File: config.mk
export PLATFORM = ihp-sg13g2
export DESIGN_NAME = seg7_scan_driver_flat
export DESIGN_NICKNAME = d
export VERILOG_FILES = /design/src/rtl/seg7_pkg.sv /design/src/rtl/seg7_scan_driver_if.sv /design/src/rtl/seg7_hex_decode.sv /design/src/rtl/seg7_scan_driver.sv /design/src/flat_wrapper.sv
export SDC_FILE = /design/constraint.sdc
export NUM_CORES = 1
export LEC_CHECK = 0
export ABC_CLOCK_PERIOD_IN_PS = 1900
export CAP_MARGIN = 20
export CORE_AREA = 18 18 156 296
export CTS_CLUSTER_DIAMETER = 80
export DETAILED_ROUTE_END_ITERATION = 7
export DIE_AREA = 0 0 174 314
export DONT_BUFFER_PORTS = 1
export HOLD_SLACK_MARGIN = 0.02
export PLACE_DENSITY = 0.38
export SYNTH_ARGS = -nofsm -noshare
export SYNTH_HDL_FRONTEND = slang
export SYNTH_SLANG_ARGS = --single-unit
export TNS_END_PERCENT = 20
File: constraint.sdc
create_clock -name clk -period 1.9 [get_ports clk]
set_clock_uncertainty 0.05 [all_clocks]
set_input_delay 0.19 -clock clk [delete_from_list [all_inputs] [get_ports clk]]
set_output_delay 0.19 -clock clk [all_outputs]
set_load 0.05 [all_outputs]
File: src/rtl/seg7_pkg.sv
// -----------------------------------------------------------------------------
// seg7_pkg
// Shared constants and helpers for the 7-segment scan driver.
//   SEG_OFF   : active-low pattern with every segment dark
//   SEG_ALL   : active-low pattern with every segment lit (lamp test)
//   HEX_SEG   : hex digit 0..F to active-low segments, bit0=a .. bit6=g
//   cnt_width : ceil(log2(value)), never less than 1, for sizing counters
// -----------------------------------------------------------------------------
package seg7_pkg;

    localparam logic [6:0] SEG_OFF = 7'h7F;
    localparam logic [6:0] SEG_ALL = 7'h00;

    localparam logic [6:0] HEX_SEG [16] = '{
        7'h40, 7'h79, 7'h24, 7'h30, 7'h19, 7'h12, 7'h02, 7'h78,
        7'h00, 7'h10, 7'h08, 7'h03, 7'h46, 7'h21, 7'h06, 7'h0E
    };

    function automatic int cnt_width(input int value);
        int w;
        w = 1;
        while ((1 << w) < value) begin
            w++;
        end
        return w;
    endfunction

endpackage

File: src/rtl/seg7_scan_driver_if.sv
// -----------------------------------------------------------------------------
// seg7_scan_driver_if
// Bundles the user-side controls and the board-side pin outputs of the
// 7-segment scan driver.
//   load, data, digit_en, enable, seg7all_on, blink : driven by user logic
//   seg, dig_sel, frame_done                        : driven by the driver
// Modports: master = user logic side, slave = the driver.
// -----------------------------------------------------------------------------
interface seg7_scan_driver_if #(
    parameter int NUM_DIGITS = 8
);

    logic                    load;
    logic [4*NUM_DIGITS-1:0] data;
    logic [NUM_DIGITS-1:0]   digit_en;
    logic                    enable;
    logic                    seg7all_on;
    logic                    blink;
    logic [6:0]              seg;
    logic [NUM_DIGITS-1:0]   dig_sel;
    logic                    frame_done;

    modport master (
        output load, data, digit_en, enable, seg7all_on, blink,
        input  seg, dig_sel, frame_done
    );

    modport slave (
        input  load, data, digit_en, enable, seg7all_on, blink,
        output seg, dig_sel, frame_done
    );

endinterface

File: src/rtl/seg7_hex_decode.sv
// -----------------------------------------------------------------------------
// seg7_hex_decode
// Combinational hex nibble to active-low 7-segment pattern.
//   nibble : 4-bit hex value
//   seg    : segments g..a (bit6..bit0), active-low
// -----------------------------------------------------------------------------
module seg7_hex_decode
    import seg7_pkg::*;
(
    input  logic [3:0] nibble,
    output logic [6:0] seg
);

    assign seg = HEX_SEG[nibble];

endmodule

File: src/rtl/seg7_scan_driver.sv
// -----------------------------------------------------------------------------
// seg7_scan_driver
// Time-multiplexed N-digit hex 7-segment driver with a double-buffered
// display word. New data is taken into a shadow buffer on load and copied to
// the active buffer only at a frame wrap, so a frame never mixes two words.
//
// Ports:
//   clk  : system clock
//   rst  : synchronous active-high reset
//   bus  : seg7_scan_driver_if.slave
//          load/data     - shadow buffer write strobe and hex nibbles
//          digit_en      - per-digit enable (0 blanks that digit)
//          enable        - global enable (0 blanks the whole display)
//          seg7all_on    - lamp test, all segments lit on the scanned digit
//          blink         - blank enabled digits during alternate blink phases
//          seg           - segments g..a, active-low, registered
//          dig_sel       - one-hot active-low digit select, registered
//          frame_done    - one-cycle pulse after each frame wrap
//
// Build option: define LEADING_ZERO_BLANK_EN to blank leading zero digits
// (digit 0 always shown). Without it zeros are displayed normally.
// -----------------------------------------------------------------------------
module seg7_scan_driver
    import seg7_pkg::*;
#(
    parameter int NUM_DIGITS   = 8,
    parameter int SCAN_DIV     = 50000,
    parameter int BLINK_FRAMES = 64
) (
    input  logic                clk,
    input  logic                rst,
    seg7_scan_driver_if.slave   bus
);

    localparam int PRE_W  = cnt_width(SCAN_DIV);
    localparam int IDX_W  = cnt_width(NUM_DIGITS);
    localparam int FRM_W  = cnt_width(BLINK_FRAMES);
    localparam int DATA_W = 4 * NUM_DIGITS;

    localparam logic [PRE_W-1:0] PRE_LAST = PRE_W'(SCAN_DIV - 1);
    localparam logic [IDX_W-1:0] IDX_LAST = IDX_W'(NUM_DIGITS - 1);
    localparam logic [FRM_W-1:0] FRM_LAST = FRM_W'(BLINK_FRAMES - 1);

    logic [PRE_W-1:0]      prescaler;
    logic [IDX_W-1:0]      scan_idx;
    logic [FRM_W-1:0]      frame_cnt;
    logic                  blink_phase;
    logic [DATA_W-1:0]     shadow;
    logic [DATA_W-1:0]     active;
    logic                  pending;
    logic [6:0]            seg_q;
    logic [NUM_DIGITS-1:0] dig_sel_q;
    logic                  frame_done_q;

    logic                  tick;
    logic                  wrap;
    logic [3:0]            nib [NUM_DIGITS];
    logic [3:0]            cur_nib;
    logic [6:0]            dec_seg;
    logic                  lz_blank;
    logic [6:0]            seg_d;
    logic [NUM_DIGITS-1:0] dig_sel_d;

    assign tick = (prescaler == PRE_LAST);
    assign wrap = tick && (scan_idx == IDX_LAST);

    for (genvar g = 0; g < NUM_DIGITS; g++) begin : g_nib
        assign nib[g] = active[4*g +: 4];
    end

    assign cur_nib = nib[scan_idx];

    seg7_hex_decode u_dec (
        .nibble (cur_nib),
        .seg    (dec_seg)
    );

`ifdef LEADING_ZERO_BLANK_EN
    // upper_zero[i] is set when nibbles i..NUM_DIGITS-1 are all zero.
    logic [NUM_DIGITS-1:0] upper_zero;

    always_comb begin : p_upper_zero
        logic all_zero;
        all_zero   = 1'b1;
        upper_zero = '0;
        for (int i = NUM_DIGITS - 1; i >= 0; i--) begin
            all_zero      = all_zero && (nib[i] == 4'h0);
            upper_zero[i] = all_zero;
        end
    end

    assign lz_blank = upper_zero[scan_idx] && (scan_idx != '0);
`else
    assign lz_blank = 1'b0;
`endif

    always_comb begin
        seg_d     = SEG_OFF;
        dig_sel_d = '1;
        if (bus.enable) begin
            dig_sel_d = ~(NUM_DIGITS'(1) << scan_idx);
            if (bus.seg7all_on) begin
                seg_d = SEG_ALL;
            end else if (!bus.digit_en[scan_idx] || (bus.blink && blink_phase) || lz_blank) begin
                seg_d = SEG_OFF;
            end else begin
                seg_d = dec_seg;
            end
        end
    end

    always_ff @(posedge clk) begin
        if (rst) begin
            prescaler    <= '0;
            scan_idx     <= '0;
            frame_cnt    <= '0;
            blink_phase  <= 1'b0;
            shadow       <= '0;
            active       <= '0;
            pending      <= 1'b0;
            seg_q        <= SEG_OFF;
            dig_sel_q    <= '1;
            frame_done_q <= 1'b0;
        end else begin
            prescaler <= tick ? '0 : prescaler + 1'b1;

            if (tick) begin
                scan_idx <= (scan_idx == IDX_LAST) ? '0 : scan_idx + 1'b1;
            end

            frame_done_q <= wrap;

            if (wrap) begin
                if (frame_cnt == FRM_LAST) begin
                    frame_cnt   <= '0;
                    blink_phase <= ~blink_phase;
                end else begin
                    frame_cnt <= frame_cnt + 1'b1;
                end
            end

            // A load coinciding with the wrap goes straight to the active
            // buffer so the very next frame already shows it.
            if (bus.load && wrap) begin
                active  <= bus.data;
                shadow  <= bus.data;
                pending <= 1'b0;
            end else if (bus.load) begin
                shadow  <= bus.data;
                pending <= 1'b1;
            end else if (wrap && pending) begin
                active  <= shadow;
                pending <= 1'b0;
            end

            seg_q     <= seg_d;
            dig_sel_q <= dig_sel_d;
        end
    end

    assign bus.seg        = seg_q;
    assign bus.dig_sel    = dig_sel_q;
    assign bus.frame_done = frame_done_q;

endmodule

File: src/flat_wrapper.sv
// flat-port wrapper written by rule: the top's interface ports become plain ports
module seg7_scan_driver_flat import seg7_pkg::*;
#(
    parameter int NUM_DIGITS   = 8,
    parameter int SCAN_DIV     = 50000,
    parameter int BLINK_FRAMES = 64
)
  (clk, rst, bus_load, bus_data, bus_digit_en, bus_enable, bus_seg7all_on, bus_blink, bus_seg, bus_dig_sel, bus_frame_done);
  seg7_scan_driver_if #(.NUM_DIGITS(NUM_DIGITS)) bus_i ();
  input  logic clk;
  input  logic rst;
  input wire logic [$bits(bus_i.load)-1:0] bus_load;
  input wire logic [$bits(bus_i.data)-1:0] bus_data;
  input wire logic [$bits(bus_i.digit_en)-1:0] bus_digit_en;
  input wire logic [$bits(bus_i.enable)-1:0] bus_enable;
  input wire logic [$bits(bus_i.seg7all_on)-1:0] bus_seg7all_on;
  input wire logic [$bits(bus_i.blink)-1:0] bus_blink;
  output wire logic [$bits(bus_i.seg)-1:0] bus_seg;
  output wire logic [$bits(bus_i.dig_sel)-1:0] bus_dig_sel;
  output wire logic [$bits(bus_i.frame_done)-1:0] bus_frame_done;
  assign bus_i.load = bus_load;
  assign bus_i.data = bus_data;
  assign bus_i.digit_en = bus_digit_en;
  assign bus_i.enable = bus_enable;
  assign bus_i.seg7all_on = bus_seg7all_on;
  assign bus_i.blink = bus_blink;
  assign bus_seg = bus_i.seg;
  assign bus_dig_sel = bus_i.dig_sel;
  assign bus_frame_done = bus_i.frame_done;
  seg7_scan_driver #(.NUM_DIGITS(NUM_DIGITS), .SCAN_DIV(SCAN_DIV), .BLINK_FRAMES(BLINK_FRAMES)) u_core (.clk(clk), .rst(rst), .bus(bus_i));
endmodule
Word level (Yosys, flattened, before mapping):

Memories as Yosys holds them, arrays and structs flattened.
Cells that the tools add are included.

* bits in registers: 107
* bits in latches: 0
* RAM bits: 0
* memory bits (read-only): 112
* bits of input ports: 46
* output and inout port bits: 16
* logic and storage cells: 59
* memories: 1

* add/sub/neg operators: 3
* $mul: 0
* divide/modulo/power cells: 0
* order comparisons: 3
* equal/unequal tests: 4
* shift-type cells: 1
* multiplexer cells: 18
* bitwise operators: 5
* reductions and logical operators: 14

Memory list
* (no name shown): depth 16, width 7, rd ports 1, clocked after memory_dff 0, write ports 0, RTL line seg7_hex_decode.sv:14 `assign seg = HEX_SEG[nibble];`

Operators by type and width (count)
* $mux W32: 5
* $mux W7: 4
* $add A16 B1 Y16 const B: 1
* $eq A16 B16 Y1 const B: 1
* $bmux W4 S3: 1
* $mux W4: 2
* $not A8 Y8: 1
* $shl A1 B3 Y8 const A: 1
* $add A6 B1 Y6 const B: 1
* $eq A6 B6 Y1 const B: 1
* $mux W6: 1
* $reduce_bool A2 Y1: 3
* $reduce_or A2 Y1: 3
* $ge A5 B5 Y1 const B: 1
* $not A4 Y5: 1
* $ge A4 B4 Y1 const B: 1
* $logic_and A1 B1 Y1: 4
* $lt A3 B4 Y1 const B: 1
* $not A3 Y4: 1
* $reduce_and A2 Y1: 2
* $add A3 B1 Y3 const B: 1
* $bmux W1 S3: 1
* $eq A3 B3 Y1 const B: 1
* $mux W1: 3
* other kinds (5): 6

Longest topological paths before layout:

Gate-level depths: netlist of run 1.

* depth after elaboration: 10
* gate-level depth with buffers: 10
* mapped depth without buffers: 7

Hierarchy:

A second synthesis of run 1 with hierarchy kept.

* cells, all modules: 533
* area, all modules: 9872.1 µm²

Modules (own cells, without submodules)
* seg7_scan_driver: instances 1, cells each 494, area an instance 9429.4 µm², sequential area each 5241.8 µm²
* seg7_hex_decode: instances 1, cells each 39, area an instance 442.6 µm², sequential area each 0.0 µm²

Worst setup path after synthesis of run 1:

OpenSTA, ideal clock, no wires.

* path kind: register -> register
* start point: register u_core.prescaler[0]
* end point: register u_core.blink_phase
* setup time: 0.122 ns
* arrival: 1.328 ns
* required time: 1.728 ns
* path slack: 0.400 ns
* cell stages (with the launch flop): 10
* buffers on the path: 2
* period minus slack after synthesis: 1.500 ns
* cells stage by stage: dfrbpq_1 -> buf_8 -> and4_1 -> nand4_1 -> nor4_2 -> and4_1 -> buf_2 -> nand4_1 -> xor2_1 -> nor2_1

* longest elaborated chain between the ends: 3

RTL lines
* start, declared: RTL line seg7_scan_driver.sv:44 `logic [PRE_W-1:0] prescaler;`
* start signal, assigned: RTL line seg7_scan_driver.sv:125 `prescaler <= tick ? '0 : prescaler + 1'b1;`
* $eq A16 B16 Y1: RTL line seg7_scan_driver.sv:64 `assign tick = (prescaler == PRE_LAST);`
* $logic_and A1 B1 Y1: RTL line seg7_scan_driver.sv:65 `assign wrap = tick && (scan_idx == IDX_LAST);`
* $reduce_and A2 Y1 (no line)
* end signal, assigned: RTL line seg7_scan_driver.sv:136 `blink_phase <= ~blink_phase;`
* end, declared: RTL line seg7_scan_driver.sv:47 `logic blink_phase;`

Every way passes these cells.
A chain may end at the register's enable or synchronous reset.

Worst setup path in the final report of run 1:

* start point: register u_core.scan_idx[0]
* end point: register u_core.seg_q[6] (netlist: u_core.bus.seg[6])

* longest elaborated chain between the ends: 10
* elaborated cells between the ends (all ways): 14
* those cells by class: mux (9); bitwise (2); reduce/logical (2); memory (1)

RTL lines
* start, declared: RTL line seg7_scan_driver.sv:45 `logic [IDX_W-1:0] scan_idx;`
* start signal, assigned: RTL line seg7_scan_driver.sv:128 `scan_idx <= (scan_idx == IDX_LAST) ? '0 : scan_idx + 1'b1;`
* $not A3 Y4 (not written as such): RTL line seg7_scan_driver.sv:71 `assign cur_nib = nib[scan_idx];`
* $bmux W4 S3: RTL line seg7_scan_driver.sv:71
* $mux W4 (not written as such) (2 in a row): RTL line seg7_scan_driver.sv:71
* $not A4 Y5 (not written as such): RTL line seg7_hex_decode.sv:14
* $mem_v2 Z16 W7
* $mux W7 (not written as such) (2 in a row): RTL line seg7_hex_decode.sv:14
* $mux W7 (*): RTL line seg7_scan_driver.sv:104 `end else if (!bus.digit_en[scan_idx] || (bus.blink && blink_phase) || lz_blank) begin`
* $mux W7 (*): RTL line seg7_scan_driver.sv:102 `if (bus.seg7all_on) begin`
* end signal, assigned: RTL line seg7_scan_driver.sv:156 `seg_q <= seg_d;`
* end, declared: RTL line seg7_scan_driver.sv:51 `logic [6:0] seg_q;`

Every way passes the cells marked *; elsewhere a longest branch is shown, timed or not. The select of a mux whose other input is x is not followed.

==> reports/qor.yml, run 1 <==
pwr:
  power.density_nw_per_um2: 468.6
  total_leakage_power_nw: 1723
  max-vdd-ir-drop_uv: 6328
global_route:
  maximum_number_of_pins_on_one_net_before_global_route_repair: 78
  grt_pass1_vias: 3900
  globalRouteOverflowTotal: 0
  global_route_wire_length_before_repair_um: 26190
  grt_antenna_before_repair: 0
  total_routing_usage_gr_pct: 4.316
sta:
  timing.fmax_mhz: 588.7
  pins_over_their_fanout_limit: 1
  slew_violations: 0
  final.period_utilization_pct: 89.40
  finalHoldViolCount: 0
  rsz0062_at_grt: "no"
  worstMarginPinSlew_ns: 0.3575
  setup_viol_count_final: 0
  final.min_clock_period_ns: 1.699
  fin_setup_tns_ns: 0
  max_slew_headroom_pct: 85.74
cells_and_area:
  layout.cell_area.non_filler_um2: 11120
  post_layout_net_count: 699
  layout-drive-gt1-share_pct: 4.573
  postLayoutCoreUtil_pct: 29.24
  syn_to_final_growth_pct: 18.45
  antenna_cells: 0
synthesis:
  ys.warnings.count: 1
  ys_seq_elements: 107
  yosys.cell_types.count: 33
  synth.largest_area_cell: "sg13g2_dfrbpq_1"
  synth_seq_area_share_pct: 55.86
  synth_area_um2: 9384
  syn-mean-instance-area_um2: 18.29
  cell_count_after_synthesis: 513
  synth_top_flop_cell: "sg13g2_dfrbpq_1"
  post_synth_main_area_contributors: "sg13g2_dfrbpq_1 56%, sg13g2_nor2_1 7.7%, sg13g2_mux2_1 6.6%"
  synth_top_cell_area_share_pct: 55.86
clock_network:
  cts.sink_count: 107
  clock_latency_ns: 0.30
  clockRootBuffer: "sg13g2_buf_8"
  clock_tree.htree_level_count: 4
  clock_pin_slew_of_the_registers_on_the_worst_case_setup_and_hold_paths_ns: 0.03
  cts_repair_resize_count: 0
  tritoncts: "done"
  cts_max_path_buffers: 2
  numCtsBuffers: 17
worst_setup_path:
  crit_type: "reg -> reg"
  worstReg2RegStart: "u_core.scan_idx[0]$_SDFFE_PP0P_"
  arr_time_crit_path_ns: 1.82
  critical_path.max_fanout: 8
  crit_start: "u_core.scan_idx[0]$_SDFFE_PP0P_"
  crit_required_ns: 2.02
  worst_reg2reg_path_length_in_cells: 8
  end_kind: "flip-flop"
  worst_setup_path_start_kind: "flip-flop"
floorplan:
  die_h_um: 314
  floorplan.io_pins: 62
  floorplan.rows: 73
  die-area_um2: 54640
  num_tap_cells: 0
  core_region_area_um2: 38010
  start_util_pct: 24.69
  die_x_um: 174
detailed_routing:
  detail_route.iter0.violations: 88
  average_wire_length_per_cell_after_detail_routing_um: 26.29
  final_antenna_net_count: 0
  detailedRoute.firstPassIterationCount: 4
  route.vias.total: 3531
  via_cell_ratio: 5.383
  routed_wirelength_um: 17250
  drc: 0
placed_design:
  port_buffers: 0
  place_area_um2: 10020
  gp_congestion: 0.4862
  place_hpwl_um: 11900
status:
  violated_checks: "fanout limit"
  status: "finished, violations left"
min_path:
  worstHoldStart: "bus_load"
  min_path_cells: 2
  worst_hold_path_type: "in -> reg"
flow_run:
  cap_violations: 0
==> kinds of logic (layout without fill, tap and decap cells) <==
| group | after synthesis | count (layout) | share of synthesized area, % |
|---|---|---|---|
| AND/OR/NAND/NOR | 247 | 247 | 22.24 |
| AO/OA/AOI/OAI | 44 | 44 | 5.084 |
| other | 1 | 107 | 0.07734 |
| multiplexers | 38 | 38 | 8.198 |
| XOR/XNOR | 26 | 26 | 4.022 |
| flip-flops | 107 | 107 | 55.86 |
| buffers and inverters | 50 | 87 | 4.524 |
==> cell usage in the layout, fill, tap and decap left out, drive strengths merged, types with 4 or more instances in the layout <==
cell type / instances
a21oi: 16
a221oi: 11
and2: 12
buf: 57
dfrbpq: 107
dlygate4sd3: 12
inv: 18
mux2: 34
mux4: 4
nand2: 23
nand2b: 13
nand3: 16
nand4: 5
nor2: 100
nor2b: 32
nor3: 32
o21ai: 12
or2: 4
tiehi: 107
xnor2: 14
xor2: 12
==> area by class of cell <==
class                      count  area, um2
sequential                   107       5242
tie                          107      776.6
timing repair buffer          52      537.1
clock inverter                 5      27.22
inverter                      13      72.58
multi-input combinational    355       3710
clock buffer                  17      749.3
fill                        2550      26900
==> per-layer routing <==
metal | up-vias | global-route usage, % | routed length, um
Metal1 | 1984 | - | -
Metal2 | 1538 | 9.928 | 8681
Metal3 | 9 | 7.575 | 8504
Metal4 | 0 | 0 | 63
Metal5 | - | 0 | 0
==> synthesized netlist by cell type, types with 9 or more instances <==
cell	count
sg13g2_mux2_1	34
sg13g2_nand2_1	23
sg13g2_nand2b_1	13
sg13g2_buf_2	9
sg13g2_nand3_1	16
sg13g2_nor2b_1	32
sg13g2_o21ai_1	12
sg13g2_nor3_1	32
sg13g2_buf_1	20
sg13g2_a21oi_1	15
sg13g2_inv_1	12
sg13g2_a221oi_1	11
sg13g2_xor2_1	12
sg13g2_nor2_1	100
sg13g2_and2_1	12
sg13g2_dfrbpq_1	107
sg13g2_xnor2_1	14
==> through the flow <==
| stage | instances | power [mW] | worst slack [ns] | hold WS [ns] |
|---|---|---|---|---|
| 6_report | 656 | 5.208 | 0.2013 | 0.04009 |
| 5_1_grt | 656 | 5.365 | 0.06568 | 0.03483 |
| 4_1_cts | 640 | 5.266 | 0.003215 | 0.02959 |
| 3_5_place_dp | 606 | 3.251 | 0.09437 | 0.2264 |
| 3_3_place_gp | 606 | 3.252 | 0.1115 | 0.2243 |
| 2_1_floorplan | 619 | 3.256 | 0.3998 | 0.2316 |
==> repair_timing <==
item	in CTS	in global routing
hold buffers	12	0
hold endpoints to repair	84	0
setup buffers	0	2
endpoints found under the setup margin	0	3
==> worst max-delay path: stages (launching register included) <==
cell	delay, ns
sg13g2_dfrbpq_1	0.30
sg13g2_buf_8	0.15
sg13g2_mux4_1	0.27
sg13g2_and2_1	0.11
sg13g2_a21oi_2	0.17
sg13g2_inv_1	0.17
sg13g2_mux2_1	0.15
sg13g2_a221oi_1	0.14
sg13g2_a21oi_1	0.06
==> path summary, 6_finish.rpt <==
path | endpoint | slack (ns)
setup reg to reg | u_core.bus.seg[6]$_SDFF_PP1_ | 0.20
setup / recovery | u_core.bus.seg[6]$_SDFF_PP1_ | 0.20
hold reg to reg | u_core.shadow[2]$_SDFFE_PP0P_ | 0.25
hold / removal | u_core.pending$_SDFFE_PP0P_ | 0.04
==> registers in the layout (all words and copies together) (netlist names) <==
name / flops
u_core.active: 32
u_core.shadow: 32
u_core.prescaler: 16
u_core.bus.dig_sel: 8
u_core.bus.seg: 7
u_core.frame_cnt: 6
u_core.scan_idx: 3
u_core.blink_phase: 1
u_core.bus.frame_done: 1
u_core.pending: 1
==> report_power, final <==
part	internal, mW	switching, mW
logic	0.0816	0.0826
clock network	1.27	0.675
registers	3.07	0.0267
total	4.42	0.784
Power figures use the tool's default switching activity.
==> inputs of run 2 (changes only) <==
--- a/config.mk
+++ b/config.mk
@@ -7,13 +7,13 @@
 export LEC_CHECK = 0
 export ABC_CLOCK_PERIOD_IN_PS = 1900
 export CAP_MARGIN = 20
-export CORE_AREA = 18 18 156 296
+export CORE_AREA = 18 18 122 227
 export CTS_CLUSTER_DIAMETER = 80
 export DETAILED_ROUTE_END_ITERATION = 7
-export DIE_AREA = 0 0 174 314
+export DIE_AREA = 0 0 140 245
 export DONT_BUFFER_PORTS = 1
 export HOLD_SLACK_MARGIN = 0.02
-export PLACE_DENSITY = 0.38
+export PLACE_DENSITY = 0.6
 export SYNTH_ARGS = -nofsm -noshare
 export SYNTH_HDL_FRONTEND = slang
 export SYNTH_SLANG_ARGS = --single-unit
==> reports/qor.yml, run 2 (synthesis gave the netlist of run 1 again) <==
status:
  status: "finished, violations left"
  violated_checks: "fanout limit"
detailed_routing:
  detail_route.iter0.violations: 134
  average_wire_length_per_cell_after_detail_routing_um: 23.48
  drc: 0
  route.vias.total: 3583
  via_cell_ratio: 5.470
  routed_wirelength_um: 15380
  final_antenna_net_count: 0
  detailedRoute.firstPassIterationCount: 4
pwr:
  power.density_nw_per_um2: 465.7
  total_leakage_power_nw: 701.4
  max-vdd-ir-drop_uv: 4832
worst_setup_path:
  critical_path.max_fanout: 7
  regToRegSetupSlack_ns: 0.21
  timing.critical_path.to: "u_core.bus.seg[4]$_SDFF_PP1_"
  end_kind: "flip-flop"
  crit_type: "reg -> reg"
  arr_time_crit_path_ns: 1.80
  crit_start: "u_core.scan_idx[1]$_SDFFE_PP0P_"
  worst_reg2reg_path_length_in_cells: 8
  crit_required_ns: 2.01
  worst_setup_path_start_kind: "flip-flop"
  rr_endpoint: "u_core.bus.seg[4]$_SDFF_PP1_"
  worstReg2RegStart: "u_core.scan_idx[1]$_SDFFE_PP0P_"
global_route:
  grt_util_metal2_pct: 15.45
  grt_pass1_vias: 3807
  globalRouteOverflowTotal: 0
  global_route.usage.metal4_pct: 0.1060
  total_routing_usage_gr_pct: 6.243
  grt_antenna_before_repair: 0
  grt.busiest_layer: "Metal2"
  maximum_number_of_pins_on_one_net_before_global_route_repair: 76
  global_route_wire_length_before_repair_um: 23980
  grt.metal3_usage_pct: 9.988
cells_and_area:
  post_layout_net_count: 698
  layout_common_cells: "107 x sg13g2_dfrbpq_1, 107 x sg13g2_tiehi, 100 x sg13g2_nor2_1, 34 x sg13g2_mux2_1"
  layout.cell_area.non_filler_um2: 11110
  syn_to_final_growth_pct: 18.39
  postLayoutCoreUtil_pct: 51.54
  layout-drive-gt1-share_pct: 4.275
  reg.largest.list: "u_core.active: 32 flops, u_core.shadow: 32 flops, u_core.prescaler: 16 flops"
  antenna_cells: 0
  stdcell_count: 655
  n_fill_cell: 1247
sta:
  slew_violations: 0
  setup_viol_count_final: 0
  finalHoldViolCount: 0
  fin_setup_tns_ns: 0
  max_slew_headroom_pct: 86.12
  hold_ws_ns: 0.03594
  final.period_utilization_pct: 88.94
  pins_over_their_fanout_limit: 1
  worstMarginPinSlew_ns: 0.3481
  timing.fmax_mhz: 591.7
  final.min_clock_period_ns: 1.690
  rsz0062_at_grt: "no"
min_path:
  worst_hold_path_type: "in -> reg"
placed_design:
  place_area_um2: 10010
  port_buffers: 0
  gp_congestion: 0.5177
  dpl.cell_count: 606
  place_hpwl_um: 10830
flow_run:
  cap_violations: 0
floorplan:
  die_x_um: 140
  start_util_pct: 43.54
  core_region_area_um2: 21560
  floorplan.rows: 55
  floorplan.io_pins: 62
  num_tap_cells: 0
  die_h_um: 245
  die-area_um2: 34300
clock_network:
  cts_hold_repair.buffers: 14
  cts_max_path_buffers: 2
  clock_tree.htree_level_count: 4
  clockRootBuffer: "sg13g2_buf_8"
  numCtsBuffers: 17
  post-cts-setup-buffers: 0
  clock_latency_ns: 0.30
  cts_repair_resize_count: 0
  tritoncts: "done"
  clock_pin_slew_of_the_registers_on_the_worst_case_setup_and_hold_paths_ns: 0.03
  cts.sink_count: 107
[run 2: cell count changes in the layout (fill, tap and decap cells not counted), sizes merged]
cell and change:
buf -3, dlygate4sd3 +2
[run 2: cell type report]
type	instances	area, um2	share of cell area (%)
clock inverter	5	27.22	0.2450
timing repair buffer	51	531.6	4.785
clock buffer	17	749.3	6.745
multi-input combinational	355	3710	33.40
inverter	13	72.58	0.6533
tie	107	776.6	6.990
sequential	107	5242	47.18
[run 2: layer usage]
| metal | share of wire (%) | routed length [um] |
|---|---|---|
| Metal4 | 1.6 | 252 |
| Metal3 | 45 | 6989 |
| Metal2 | 53 | 8136 |
| Metal5 | 0 | 0 |
[run 2: worst min-delay path by stage]
stage | start | to | slack (ns) | depth (start not counted)
final | bus_load | u_core.active[2]$_SDFFE_PP0P_ | 0.04 | 3
after detailed placement | bus_seg7all_on | u_core.bus.seg[3]$_SDFF_PP1_ | 0.23 | 1
after floorplan | u_core.active[7]$_SDFFE_PP0P_ | u_core.active[7]$_SDFFE_PP0P_ | 0.23 | 2
after CTS | bus_seg7all_on | u_core.bus.seg[1]$_SDFF_PP1_ | 0.02 | 3
after global placement | bus_seg7all_on | u_core.bus.seg[6]$_SDFF_PP1_ | 0.23 | 1
after global routing | bus_seg7all_on | u_core.bus.seg[1]$_SDFF_PP1_ | 0.02 | 3
[run 2: critical path, stage by stage, from the launching register on]
cell	delay [ns]
sg13g2_dfrbpq_1	0.25
sg13g2_buf_1	0.19
sg13g2_and2_1	0.12
sg13g2_a21oi_1	0.03
sg13g2_a221oi_1	0.31
sg13g2_and2_1	0.25
sg13g2_and2_1	0.15
sg13g2_a221oi_1	0.08
sg13g2_o21ai_1	0.11
[run 2: where the power goes]
part / internal [mW] / switching (mW)
clock: 1.27 / 0.640
sequential: 3.07 / 0.0279
combinational: 0.0834 / 0.0810
total: 4.42 / 0.749
[run 2: metrics by stage]
step / power, mW / setup WS, ns
final: 5.174 / 0.2101
after global routing: 5.320 / 0.05440
after CTS: 5.208 / 0.1451
after detailed placement: 3.250 / 0.1956
after global placement: 3.249 / 0.2429
after floorplan: 3.256 / 0.3998
==> inputs of run 3 (changes only) <==
--- a/config.mk
+++ b/config.mk
@@ -5,12 +5,13 @@
 export SDC_FILE = /design/constraint.sdc
 export NUM_CORES = 1
 export LEC_CHECK = 0
+export ABC_AREA = 1
 export ABC_CLOCK_PERIOD_IN_PS = 1900
 export CAP_MARGIN = 20
-export CORE_AREA = 18 18 122 227
+export CORE_AREA = 18 18 123 229
 export CTS_CLUSTER_DIAMETER = 80
 export DETAILED_ROUTE_END_ITERATION = 7
-export DIE_AREA = 0 0 140 245
+export DIE_AREA = 0 0 141 247
 export DONT_BUFFER_PORTS = 1
 export HOLD_SLACK_MARGIN = 0.02
 export PLACE_DENSITY = 0.6
==> reports/qor.yml, run 3 <==
status:
  status: "finished, violations left"
  violated_checks: "fanout limit"
detailed_routing:
  drc: 0
  via_cell_ratio: 5.467
  route.vias.total: 4182
  routed_wirelength_um: 17310
  final_antenna_net_count: 0
  detail_route.iter0.violations: 216
  detailedRoute.firstPassIterationCount: 4
  average_wire_length_per_cell_after_detail_routing_um: 22.63
worst_setup_path:
  critical_path.max_fanout: 8
  arr_time_crit_path_ns: 1.80
  crit_type: "reg -> reg"
  path_cells: "inv_1, nor4_1, nand4_1, buf_2, nor2_2, nand2_1, buf_1, buf_4, buf_1, nand2_1, a21oi_2, nor2_1"
  crit_path_top_delay_cell: "sg13g2_dfrbpq_1"
  end_kind: "flip-flop"
  worst_setup_path_start_kind: "flip-flop"
  timing.critical_path.slowest_cell_delay_ns: 0.21
  crit_required_ns: 2.02
sta:
  fin_setup_tns_ns: 0
  final.period_utilization_pct: 88.57
  finalHoldViolCount: 0
  timing.fmax_mhz: 594.2
  final.min_clock_period_ns: 1.683
  worstMarginPinSlew_ns: 0.2932
  setup_viol_count_final: 0
  rsz0062_at_grt: "no"
  pins_over_their_fanout_limit: 1
  slew_violations: 0
  max_slew_headroom_pct: 88.31
  hold_ws_ns: 0.01746
floorplan:
  floorplan.io_pins: 62
  die_x_um: 141
  core_region_area_um2: 21750
  start_util_pct: 44.15
  die-area_um2: 34830
  die_h_um: 247
  num_tap_cells: 0
  floorplan.rows: 55
global_route:
  globalRouteOverflowTotal: 0
  maximum_number_of_pins_on_one_net_before_global_route_repair: 63
  global_route_wire_length_before_repair_um: 27250
  grt_antenna_before_repair: 0
  total_routing_usage_gr_pct: 7.082
  grt_pass1_vias: 4228
synthesis:
  yosysMostFrequentCell: "sg13g2_dfrbpq_1"
  post_synth_main_area_contributors: "sg13g2_dfrbpq_1 55%, sg13g2_nand2_1 7.6%, sg13g2_o21ai_1 6.4%"
  ys.warnings.count: 1
  synth_seq_area_share_pct: 54.58
  synth_area_um2: 9604
  syn-mean-instance-area_um2: 15.46
  ys_top_cells_by_count: "107 x sg13g2_dfrbpq_1, 100 x sg13g2_nand2_1, 68 x sg13g2_o21ai_1, 67 x sg13g2_nor2_1, 62 x sg13g2_inv_1"
  synth_top_cell_area_share_pct: 54.58
  yosys.cell_types.count: 29
  ys_seq_elements: 107
  cell_count_after_synthesis: 621
  synth_top_flop_cell: "sg13g2_dfrbpq_1"
  synth.largest_area_cell: "sg13g2_dfrbpq_1"
flow_run:
  cap_violations: 0
pwr:
  total_leakage_power_nw: 707.4
  max-vdd-ir-drop_uv: 4458
  power.density_nw_per_um2: 458.4
clock_network:
  clock_pin_slew_of_the_registers_on_the_worst_case_setup_and_hold_paths_ns: 0.03
  clock_tree.htree_level_count: 4
  numCtsBuffers: 17
  cts.sink_count: 107
  clock_latency_ns: 0.29
  cts_max_path_buffers: 2
  tritoncts: "done"
  clockRootBuffer: "sg13g2_buf_8"
cells_and_area:
  stdcell_count: 765
  layout-drive-gt1-share_pct: 5.882
  antenna_cells: 0
  layout_common_cells: "107 x sg13g2_dfrbpq_1, 107 x sg13g2_tiehi, 100 x sg13g2_nand2_1, 68 x sg13g2_o21ai_1"
  post_layout_net_count: 808
  syn_to_final_growth_pct: 16.76
  reg.largest.list: "u_core.active: 32 flops, u_core.shadow: 32 flops, u_core.prescaler: 16 flops"
placed_design:
  port_buffers: 0
  dpl.cell_count: 734
  gp_congestion: 0.5249
  place_hpwl_um: 13750
min_path:
  worst_hold_path_type: "in -> reg"
-- run 3: cell types whose count changed after synthesis, sizes merged, moves of 13 or more --
cell,previous run,this run
mux2,34,0
inv,13,64
and2,12,26
nor2,100,69
nor2b,32,17
xnor2,14,1
nand2,23,103
o21ai,12,68
a21oi,16,51
-- run 3: cells by family (layout without fill, tap and decap cells) --
logic type	Yosys count	in the layout	synth area share (%)
flip-flops	107	107	54.58
XOR/XNOR	2	2	0.3023
AO/OA/AOI/OAI	125	125	12.49
AND/OR/NAND/NOR	292	292	25.18
buffers and inverters	94	132	7.368
other	1	107	0.07557
-- run 3: stage by stage --
step	cell area, um2	total power, mW	utilization (%)	setup WS [ns]
2_1_floorplan	10370	3.237	-	0.5462
3_3_place_gp	10320	3.250	47.46	0.2580
3_5_place_dp	10320	3.253	47.46	0.1775
4_1_cts	11180	5.185	51.40	0.1720
5_1_grt	11210	5.290	51.54	0.04019
6_report	11210	5.140	51.54	0.2171
-- run 3: power by group --
group	total (mW)	internal (mW)	switching (mW)
registers	3.09	3.07	0.0241
logic	0.147	0.0478	0.0995
clock network	1.90	1.27	0.631
-- run 3: repair_timing --
action | in CTS | in global routing
endpoints found under the setup margin | 0 | 1
hold endpoints to repair | 27 | 0
setup buffers | 0 | 2
hold buffers | 5 | 0
resized for setup | 0 | 0
-- run 3: critical path: cells and delay by family, from the launching register on --
kind	cells	cell delay, ns
buf+inv	5	0.59
simple gates	6	0.64
flops	1	0.21
compound gates	1	0.06
-- run 3: final cells by class --
cell class	instances	area [um2]
clock buffers	17	749.3
clock inverters	5	27.22
fillers	1269	10540
inverters	64	362.9
multi-input cells	419	3647
flip-flops and latches	107	5242
tie cells	107	776.6
repair buffers	46	408.2
-- run 3: per-layer routing --
layer	GRT usage, %	wire length, um	vias to the layer above
Metal1	-	-	2278
Metal2	19.15	9412	1774
Metal5	0	40	-
Metal3	9.359	6477	127
Metal4	0.9782	1379	3
-- run 3: worst paths after layout --
path	cells past startpoint	startpoint	to	slack, ns
setup / recovery	12	u_core.prescaler[14]$_SDFF_PP0_	u_core.active[13]$_SDFFE_PP0P_	0.22
hold / removal	3	bus_load	u_core.shadow[5]$_SDFFE_PP0P_	0.02
setup reg to reg	12	u_core.prescaler[14]$_SDFF_PP0_	u_core.active[13]$_SDFFE_PP0P_	0.22
hold reg to reg	1	u_core.prescaler[0]$_SDFF_PP0_	u_core.prescaler[0]$_SDFF_PP0_	0.23
